$ cat src/rtl/pwm_bank_if.sv
// Control/observation bundle for pwm_bank: runtime duty/period writes in, PWM outputs out.
interface pwm_bank_if #(
  parameter int NUM_CH = 5,
  parameter int CNT_W  = 20,
  parameter int CH_W   = 4
);
  logic              enable;
  logic              duty_wr;
  logic [CH_W-1:0]   duty_ch;
  logic [CNT_W-1:0]  duty_val;
  logic              period_wr;
  logic [CNT_W-1:0]  period_val;
  logic [NUM_CH-1:0] pwm_out;
  logic              period_start;
  logic [CNT_W-1:0]  cnt_out;

  modport master (
    output enable, duty_wr, duty_ch, duty_val, period_wr, period_val,
    input  pwm_out, period_start, cnt_out
  );

  modport slave (
    input  enable, duty_wr, duty_ch, duty_val, period_wr, period_val,
    output pwm_out, period_start, cnt_out
  );
endinterface

$ cat src/rtl/pwm_bank.sv
// Multi-channel PWM with a shared period counter and double-buffered duty/period registers.
// Optional soft-start/soft-stop duty ramping is enabled by defining PWM_BANK_RAMP_EN.
module pwm_bank #(
  parameter int          NUM_CH         = 5,
  parameter int          CNT_W          = 20,
  parameter int unsigned PERIOD_DEFAULT = 999999,
  parameter int          CH_W           = 4
`ifdef PWM_BANK_RAMP_EN
  , parameter int unsigned RAMP_STEP    = 1000
`endif
) (
  input  logic      clk,
  input  logic      rst,
  pwm_bank_if.slave bus
);

  localparam logic [CNT_W-1:0] TERM_RST = CNT_W'(PERIOD_DEFAULT);

  logic [CNT_W-1:0]  cnt_q, cnt_d;
  logic [CNT_W-1:0]  term_act_q, term_act_d;
  logic [CNT_W-1:0]  term_pend_q, term_pend_d;
  logic [CNT_W-1:0]  duty_act_q  [NUM_CH];
  logic [CNT_W-1:0]  duty_act_d  [NUM_CH];
  logic [CNT_W-1:0]  duty_pend_q [NUM_CH];
  logic [CNT_W-1:0]  duty_pend_d [NUM_CH];
  logic [NUM_CH-1:0] pwm_q, pwm_d;
  logic              period_start_q, period_start_d;
  logic              run_q, run_d;
  logic              boundary;

  // A zero terminal count would mean a 1-cycle period; floor it at a 2-cycle period.
  function automatic logic [CNT_W-1:0] clamp_term(input logic [CNT_W-1:0] v);
    return (v == '0) ? CNT_W'(1) : v;
  endfunction

`ifdef PWM_BANK_RAMP_EN
  function automatic logic [CNT_W-1:0] ramp_duty(input logic [CNT_W-1:0] cur,
                                                 input logic [CNT_W-1:0] tgt);
    logic [CNT_W-1:0] step;
    step = CNT_W'(RAMP_STEP);
    if (tgt >= cur) return ((tgt - cur) > step) ? cur + step : tgt;
    else            return ((cur - tgt) > step) ? cur - step : tgt;
  endfunction
`endif

  always_comb begin
    // The first enabled cycle after a park or reset starts a fresh period.
    boundary       = bus.enable && (!run_q || (cnt_q == term_act_q));
    run_d          = bus.enable;
    period_start_d = boundary;

    if (!bus.enable || boundary) cnt_d = '0;
    else                         cnt_d = cnt_q + CNT_W'(1);

    term_act_d  = boundary ? term_pend_q : term_act_q;
    term_pend_d = bus.period_wr ? clamp_term(bus.period_val) : term_pend_q;

    pwm_d = '0;
    for (int i = 0; i < NUM_CH; i++) begin
      duty_pend_d[i] = (bus.duty_wr && (bus.duty_ch == CH_W'(i))) ? bus.duty_val
                                                                  : duty_pend_q[i];
`ifdef PWM_BANK_RAMP_EN
      duty_act_d[i]  = boundary ? ramp_duty(duty_act_q[i], duty_pend_q[i]) : duty_act_q[i];
`else
      duty_act_d[i]  = boundary ? duty_pend_q[i] : duty_act_q[i];
`endif
      pwm_d[i]       = bus.enable && (cnt_d < duty_act_d[i]);
    end
  end

  always_ff @(posedge clk) begin
    if (rst) begin
      cnt_q          <= '0;
      term_act_q     <= TERM_RST;
      term_pend_q    <= TERM_RST;
      pwm_q          <= '0;
      period_start_q <= 1'b0;
      run_q          <= 1'b0;
      for (int i = 0; i < NUM_CH; i++) begin
        duty_act_q[i]  <= '0;
        duty_pend_q[i] <= '0;
      end
    end else begin
      cnt_q          <= cnt_d;
      term_act_q     <= term_act_d;
      term_pend_q    <= term_pend_d;
      pwm_q          <= pwm_d;
      period_start_q <= period_start_d;
      run_q          <= run_d;
      for (int i = 0; i < NUM_CH; i++) begin
        duty_act_q[i]  <= duty_act_d[i];
        duty_pend_q[i] <= duty_pend_d[i];
      end
    end
  end

  assign bus.pwm_out      = pwm_q;
  assign bus.period_start = period_start_q;
  assign bus.cnt_out      = cnt_q;

endmodule

$ cat src/flat_wrapper.sv
// flat-port wrapper written by rule: the top's interface ports become plain ports
module pwm_bank_flat 
#(
  parameter int          NUM_CH         = 5,
  parameter int          CNT_W          = 20,
  parameter int unsigned PERIOD_DEFAULT = 999999,
  parameter int          CH_W           = 4

)
  (clk, rst, bus_enable, bus_duty_wr, bus_duty_ch, bus_duty_val, bus_period_wr, bus_period_val, bus_pwm_out, bus_period_start, bus_cnt_out);
  pwm_bank_if #(.NUM_CH(NUM_CH), .CNT_W(CNT_W), .CH_W(CH_W)) bus_i ();
  input  logic clk;
  input  logic rst;
  input wire logic [$bits(bus_i.enable)-1:0] bus_enable;
  input wire logic [$bits(bus_i.duty_wr)-1:0] bus_duty_wr;
  input wire logic [$bits(bus_i.duty_ch)-1:0] bus_duty_ch;
  input wire logic [$bits(bus_i.duty_val)-1:0] bus_duty_val;
  input wire logic [$bits(bus_i.period_wr)-1:0] bus_period_wr;
  input wire logic [$bits(bus_i.period_val)-1:0] bus_period_val;
  output wire logic [$bits(bus_i.pwm_out)-1:0] bus_pwm_out;
  output wire logic [$bits(bus_i.period_start)-1:0] bus_period_start;
  output wire logic [$bits(bus_i.cnt_out)-1:0] bus_cnt_out;
  assign bus_i.enable = bus_enable;
  assign bus_i.duty_wr = bus_duty_wr;
  assign bus_i.duty_ch = bus_duty_ch;
  assign bus_i.duty_val = bus_duty_val;
  assign bus_i.period_wr = bus_period_wr;
  assign bus_i.period_val = bus_period_val;
  assign bus_pwm_out = bus_i.pwm_out;
  assign bus_period_start = bus_i.period_start;
  assign bus_cnt_out = bus_i.cnt_out;
  pwm_bank #(.NUM_CH(NUM_CH), .CNT_W(CNT_W), .PERIOD_DEFAULT(PERIOD_DEFAULT), .CH_W(CH_W)) u_core (.clk(clk), .rst(rst), .bus(bus_i));
endmodule
$ cat config.mk
export PLATFORM = ihp-sg13g2
export DESIGN_NAME = pwm_bank_flat
export DESIGN_NICKNAME = d
export VERILOG_FILES = /design/src/rtl/pwm_bank_if.sv /design/src/rtl/pwm_bank.sv /design/src/flat_wrapper.sv
export SDC_FILE = /design/constraint.sdc
export NUM_CORES = 1
export LEC_CHECK = 0
export BUFFER_PORTS_ARGS = -buffer_cell sg13g2_buf_2
export CAP_MARGIN = 30
export CORE_ASPECT_RATIO = 0.8
export CORE_MARGIN = 25
export CORE_UTILIZATION = 61
export DETAILED_ROUTE_END_ITERATION = 16
export GPL_ROUTABILITY_DRIVEN = 0
export GPL_TIMING_DRIVEN = 0
export PLACE_DENSITY = 0.81
export REMOVE_ABC_BUFFERS = 1
export SETUP_SLACK_MARGIN = 0.15
export SYNTH_ARGS = -nofsm -noshare
export SYNTH_HDL_FRONTEND = slang
export SYNTH_SLANG_ARGS = --single-unit
$ cat constraint.sdc
create_clock -name clk -period 2.63 [get_ports clk]
set_input_delay 0.263 -clock clk [delete_from_list [all_inputs] [get_ports clk]]
set_output_delay 0.263 -clock clk [all_outputs]
set_load 0.05 [all_outputs]
==> Word-level counts from Yosys, hierarchy flattened <==
Memory sizes are Yosys's and may differ from the RTL's.
Index checks and enable logic that the tools add are counted.
{ "totals": {"mem_count": 2, "register_bits": 67, "latchBits": 0, "input_bits": 49, "rom_bits": 0, "mem_bits_rw": 200, "elab_cells": 71, "output_inout_bits": 26} }
{ "classes": {"multipliers": 0, "n_reduce_logical": 17, "n_mux": 25, "eq_ne": 5, "bitwise": 10, "n_addsub": 1, "n_div": 0, "magnitude_cmp": 5, "shift": 0} }
{ "mem_list": {"columns": ["memory", "words", "width", "read_ports", "rd_clocked_by_memory_dff", "wr", "line", "source"], "rows": [
  ["u_core.duty_act_q", 5, 20, 5, 0, 5, "pwm_bank.sv:22", "logic [CNT_W-1:0] duty_act_q [NUM_CH];"],
  ["u_core.duty_pend_q", 5, 20, 5, 0, 5, "pwm_bank.sv:24", "logic [CNT_W-1:0] duty_pend_q [NUM_CH];"]
]} }
{ "ops": {"columns": ["operator", "count"], "rows": [
  ["20-bit two-way mux", 22],
  ["20-bit < comparator", 5],
  ["20-bit by 1-bit adder with 20-bit output, second input constant", 1],
  ["20-bit == test", 1],
  ["20-bit zero test", 1],
  ["1-bit logical AND", 11],
  ["1-bit bitwise OR", 10],
  ["4-bit by 2-bit == test with 1-bit output, second input constant", 2],
  ["4-bit by 1-bit == test with 1-bit output, second input constant", 1],
  ["4-bit by 3-bit == test with 1-bit output, second input constant", 1],
  ["4-bit zero test", 1],
  ["1-bit two-way mux", 3],
  ["1-bit zero test", 2],
  ["1-bit logical OR", 2]
]} }

==> Longest topological paths before layout <==
{ "depth": {"depth_word": 7, "mapped_depth": 18, "mapped_depth_nobuf": 13} }

==> Worst setup path before layout <==
Ideal clock, no wire load.
{ "synth_timing": {"kind": "register to register", "from": "register u_core.cnt_q[5], in the netlist u_core.bus.cnt_out[5]", "to": "register u_core.pwm_q[1], in the netlist u_core.bus.pwm_out[1]", "slack_ns": 0.179, "path_stages_with_launch": 18, "t_arrival_ns": 2.331, "path_cell_list": "dfrbpq_1 -> buf_4 -> xor2_1 -> nor4_1 -> nand3_1 -> o21ai_1 -> buf_2 -> buf_8 -> buf_4 -> buf_4 -> buf_2 -> mux2_1 -> a22oi_1 -> nand4_1 -> a221oi_1 -> o21ai_1 -> nand4_1 -> nand2b_1"} }
{ "synth_between": {"elab_chain_len": 7, "elab_cells_between_ends": 9, "classes_between": "add/sub (1); order compare (1); eq/ne (1); mux (2); reduce/logical (4)"} }
{ "synth_rtl": {"columns": ["item", "line", "source"], "rows": [
  ["start: declaration", "pwm_bank.sv:19", "logic [CNT_W-1:0] cnt_q, cnt_d;"],
  ["start signal: assignment", "pwm_bank.sv:84", "cnt_q <= cnt_d;"],
  ["parallel branches: the longest is 5 deep, another holds 20-bit by 1-bit adder with 20-bit output", null, null],
  ["20-bit < comparator (*)", "pwm_bank.sv:67", "pwm_d[i] = bus.enable && (cnt_d < duty_act_d[i]);"],
  ["1-bit logical AND (*)", "pwm_bank.sv:67", null],
  ["end signal: assignment", "pwm_bank.sv:87", "pwm_q <= pwm_d;"],
  ["end: declaration", "pwm_bank.sv:26", "logic [NUM_CH-1:0] pwm_q, pwm_d;"]
]} }
Every way passes the cells marked *.
A chain may end at the register's enable or synchronous reset.

==> Worst setup path after layout <==
{ "layout_timing": {"from": "register u_core.cnt_q[4], in the netlist u_core.bus.cnt_out[4]", "to": "register u_core.pwm_q[1], in the netlist u_core.bus.pwm_out[1]"} }
Same word-level chain as after synthesis.

==> flow_summary.html <==
<table>
<tr><th>Metric</th><th>Value</th></tr>
<tr><th colspan="2">Setup path</th></tr>
<tr><td>Start-to-end type of the worst setup path</td><td>reg -&gt; reg</td></tr>
<tr><td>Worst Reg2Reg Path Length in Cells</td><td>19</td></tr>
<tr><td>Category of the worst setup path capture point</td><td>flip-flop</td></tr>
<tr><td>Required time at the worst-slack endpoint</td><td>2790 ps</td></tr>
<tr><td>Worst-path maximum fanout</td><td>8</td></tr>
<tr><td>Startpoint type of the worst setup path</td><td>flip-flop</td></tr>
<tr><td>Arr. time, crit path</td><td>2930 ps</td></tr>
<tr><th colspan="2">Global routing</th></tr>
<tr><td>Via count of the first global-routing pass</td><td>12649</td></tr>
<tr><td>Global-route track usage on Metal4</td><td>0.0114</td></tr>
<tr><td>Global-route Metal2 utilization</td><td>0.292</td></tr>
<tr><td>Number of antenna violations at the first check in global routing</td><td>0</td></tr>
<tr><td>All-layer global routing usage</td><td>0.124</td></tr>
<tr><td>Leftover overflow at the end of global routing</td><td>0</td></tr>
<tr><td>GRT Max-Usage Layer</td><td>Metal2</td></tr>
<tr><td>Metal3 Track Usage GR</td><td>0.201</td></tr>
<tr><td>Maximum number of pins on one net before global-route repair</td><td>9</td></tr>
<tr><td>Wire length of the first global-routing pass</td><td>93400 um</td></tr>
<tr><th colspan="2">STA</th></tr>
<tr><td>RSZ-0062 raised after global routing</td><td>true</td></tr>
<tr><td>Worst Max-Slew Pin Slew</td><td>between 700 and 800 ps</td></tr>
<tr><td>Setup violation total in the final timing report</td><td>3</td></tr>
<tr><td>Clk_skew</td><td>9.77 ps</td></tr>
<tr><td>Worst rel slew slack</td><td>0.720</td></tr>
<tr><td>Slew Limit Fails</td><td>0</td></tr>
<tr><td>Setup WS post-layout</td><td>-146 ps</td></tr>
<tr><td>Achievable Freq</td><td>0.360 GHz</td></tr>
<tr><td>Min Tclk post-route</td><td>about 2800 ps</td></tr>
<tr><td>Number of max-fanout violations in the final report</td><td>0</td></tr>
<tr><td>Count of final hold-check violations</td><td>0</td></tr>
<tr><td>Crit share post-route</td><td>1.06</td></tr>
<tr><th colspan="2">Drt</th></tr>
<tr><td>Final routed wirelength across all metal layers</td><td>approximately 62000 um</td></tr>
<tr><td>Number of iterations in the first detailed-routing pass</td><td>5</td></tr>
<tr><td>Number of DRC violations after detailed-routing iteration 0</td><td>1132</td></tr>
<tr><td>Detailed-route via count</td><td>around 13000</td></tr>
<tr><td>DRC violations left</td><td>0</td></tr>
<tr><td>Ratio of routed vias to standard cells</td><td>approximately 6.2</td></tr>
<tr><td>Avg WL per Cell</td><td>~30 um</td></tr>
<tr><td>Count of antenna-violating nets left after detailed routing</td><td>0</td></tr>
<tr><th colspan="2">Floorplan</th></tr>
<tr><td>DIE WIDTH</td><td>about 280 um</td></tr>
<tr><td>Core Rows</td><td>48</td></tr>
<tr><td># Taps</td><td>0</td></tr>
<tr><td># IOs</td><td>75</td></tr>
<tr><td>Initial core utilization</td><td>0.618</td></tr>
<tr><td>Total Die Area</td><td>65100 um2</td></tr>
<tr><td>Core area</td><td>41500 um2</td></tr>
<tr><td>Vertical die dimension</td><td>approximately 230 um</td></tr>
<tr><th colspan="2">Power and ir drop</th></tr>
<tr><td>Part of the total power dissipated in combinational logic</td><td>0.049</td></tr>
<tr><td>Clk network pwr share</td><td>0.384</td></tr>
<tr><td>Areal power density over the cells</td><td>308 nW/um2</td></tr>
<tr><td>Post-layout total power</td><td>0.00980 W</td></tr>
<tr><td>Worst voltage drop across the vdd grid</td><td>roughly 8400 uV</td></tr>
<tr><td>Switching power as a share of total power</td><td>0.160</td></tr>
<tr><td>Sequential group share of total power</td><td>0.567</td></tr>
<tr><td>Leakage dissipation</td><td>slightly above 800 nW</td></tr>
<tr><td>Cell-internal power</td><td>0.00824 W</td></tr>
<tr><td>P_sw</td><td>0.00156 W</td></tr>
<tr><th colspan="2">Finish</th></tr>
<tr><td>Final-stage net count</td><td>2105</td></tr>
<tr><td>Design area</td><td>around 32000 um2</td></tr>
<tr><td>Fraction of final layout cells sized beyond drive strength 1</td><td>0.127</td></tr>
<tr><td>Area Growth Syn to Fin</td><td>24.0%</td></tr>
<tr><td>Final cell count without fillers</td><td>2061</td></tr>
<tr><td>Number of diodes</td><td>0</td></tr>
<tr><td>Number of fill cells</td><td>1722</td></tr>
<tr><th colspan="2">Synthesis</th></tr>
<tr><td>Unique masters post-synth</td><td>34</td></tr>
<tr><td>Warning count from the yosys run</td><td>2</td></tr>
<tr><td>Gate count after technology mapping</td><td>1571</td></tr>
<tr><td>Synthesized area</td><td>25600 um2</td></tr>
<tr><td>Sequential area share after synthesis</td><td>0.510</td></tr>
<tr><td>Post-synthesis sequential element count</td><td>between 200 and 300</td></tr>
<tr><td>Area leader, netlist</td><td>sg13g2_dfrbpq_1</td></tr>
<tr><td>Leading post-synthesis cells by cell area</td><td>sg13g2_dfrbpq_1 (51%), sg13g2_nand2_1 (8.0%), sg13g2_mux2_1 (7.2%)</td></tr>
<tr><td>Fraction of synthesized cell area taken by the top area cell type</td><td>0.510</td></tr>
<tr><td>Synthesized area per cell</td><td>approximately 16 um2</td></tr>
<tr><th colspan="2">Clock tree</th></tr>
<tr><td>Max Buffers Root-to-Sink</td><td>3</td></tr>
<tr><td>H-tree depth</td><td>3</td></tr>
<tr><td>Clock tree from TritonCTS</td><td>built</td></tr>
<tr><td>Clock edge transition at the registers on the reported setup and hold paths</td><td>around 30 ps</td></tr>
<tr><td>Total number of clock tree sinks</td><td>between 200 and 300</td></tr>
<tr><td>Clock latency of the later-clocked register in the worst-skew pair</td><td>310 ps</td></tr>
<tr><td>Clk root buf</td><td>sg13g2_buf_8</td></tr>
<tr><td>Hold bufs inserted after CTS</td><td>0</td></tr>
<tr><td>Number of buffers added by the clock tree synthesis step</td><td>43</td></tr>
<tr><th colspan="2">Placement</th></tr>
<tr><td>Pre-CTS worst setup slack</td><td>-1100 ps</td></tr>
<tr><td>Cell area after placement</td><td>28300 um2</td></tr>
<tr><td>HPWL Detailed</td><td>44700 um</td></tr>
<tr><td>PortBufs</td><td>74</td></tr>
<tr><td>Placed cell count</td><td>1942</td></tr>
<tr><th colspan="2">Run</th></tr>
<tr><td>Number of maximum-capacitance constraint violations</td><td>0</td></tr>
<tr><th colspan="2">Status</th></tr>
<tr><td>Outcome</td><td>finished, violations left</td></tr>
<tr><td>Failing checks</td><td>setup timing</td></tr>
<tr><th colspan="2">Min path</th></tr>
<tr><td>Hold depth</td><td>3</td></tr>
<tr><td>Type of the worst min-delay path</td><td>in -&gt; reg</td></tr>
</table>
-- area by class of cell --
type	count	area [um2]	area share
inverter	30	163	0.00514
sequential	267	13100	0.413
tie	267	1940	0.0610
clock buffer	50	2070	0.0652
timing repair buffer	286	2830	0.0892
multi-input combinational	1161	11700	0.367
-- Yosys cell counts, drive strengths merged --
library cell,instances
nand2,283
nand2b,32
a21o,9
nor2b,85
a22oi,28
and3,6
inv,30
or3,7
mux2,102
a221oi,18
and2,38
tiehi,1
dfrbpq,267
a21oi,183
or2,37
nor4,21
nor2,112
nand4,17
and4,5
buf,112
or4,4
nand3b,6
nand3,30
o21ai,73
xnor2,15
xor2,31
nor3,19
-- registers in the layout, indices dropped and copies added, names as in the netlist --
register                 count
u_core.run_q                 1
u_core.duty_act_q          100
u_core.duty_pend_q         100
u_core.term_act_q           20
u_core.bus.period_start      1
u_core.term_pend_q          20
u_core.bus.cnt_out          20
u_core.bus.pwm_out           5
-- per-stage QoR --
step,setup TNS (ps),util,hold slack [ps]
floorplan,-364370,-,267
global route,-941,0.766,95.2
detailed placement,-4430,0.682,286
finish,-350,0.766,133
global placement,-709450,0.657,281
CTS,-21.3,0.759,113
-- what timing repair did --
item                                    in CTS  in global routing
endpoints found under the setup margin      13                  5
resized for setup                          124                 44
pin swaps                                   43                 25
setup buffers                               55                 14
cloned                                       0                  0
-- placed cells by master (no fill, tap or decap), drive strengths merged, types with 9 or more instances in the layout --
cell,instances
buf,336
a21o,9
nand2b,32
a22oi,28
xor2,31
o21ai,73
dfrbpq,267
nand3,30
a21oi,183
xnor2,15
and2,38
inv,30
nor2,112
a221oi,18
nor4,21
nor3,19
nand4,17
nor2b,85
mux2,102
or2,37
nand2,283
tiehi,267
-- power by group through the flow --
stage	combinational, W	sequential [W]	clock (W)
after CTS	0.000450	0.00555	0.00375
after detailed placement	0.000394	0.00560	0
after global routing	0.000518	0.00556	0.00390
final	0.000481	0.00555	0.00376
after global placement	0.000501	0.00560	0
after floorplan	0.000290	0.00560	0
-- critical path, stage by stage, from the launching register on --
cell and delay (ps):
sg13g2_dfrbpq_1 200, sg13g2_buf_8 100, sg13g2_xor2_1 100, sg13g2_nor4_2 150
sg13g2_nand3_1 160, sg13g2_o21ai_1 120, sg13g2_buf_2 140, sg13g2_buf_8 100
sg13g2_buf_16 70, sg13g2_buf_16 60, sg13g2_buf_1 70, sg13g2_buf_4 130
sg13g2_mux2_2 220, sg13g2_o21ai_1 130, sg13g2_nand3_1 130, sg13g2_and4_1 120
sg13g2_a221oi_1 280, sg13g2_o21ai_1 110, sg13g2_nand4_1 100, sg13g2_nand2b_1 140
-- layer usage --
layer	wire length, um	part of all wire
Metal5	74	0.0012
Metal4	4680	0.075
Metal3	27900	0.45
Metal2	29500	0.47
-- worst paths after layout --
path / start / slack [ps] / endpoint
worst max-delay path: u_core.bus.cnt_out[4]$_SDFF_PP0_ / -150 / u_core.bus.pwm_out[1]$_SDFF_PP0_
worst min-delay path: bus_period_val[8] / 130 / u_core.term_pend_q[8]$_SDFFE_PP0P_
worst max register to register: u_core.bus.cnt_out[4]$_SDFF_PP0_ / -150 / u_core.bus.pwm_out[1]$_SDFF_PP0_
worst min register to register: u_core.term_pend_q[11]$_SDFFE_PP0P_ / 300 / u_core.term_act_q[11]$_SDFFE_PP0P_
-- cells by family after synthesis --
kind of cell	after synthesis	share of synthesized area
AO/OA/AOI/OAI	311	0.117
XOR/XNOR	46	0.0261
buffers and inverters	142	0.0448
flip-flops	267	0.510
multiplexers	102	0.0722
other	1	0.000283
AND/OR/NAND/NOR	702	0.229
Power figures use the tool's default switching activity.
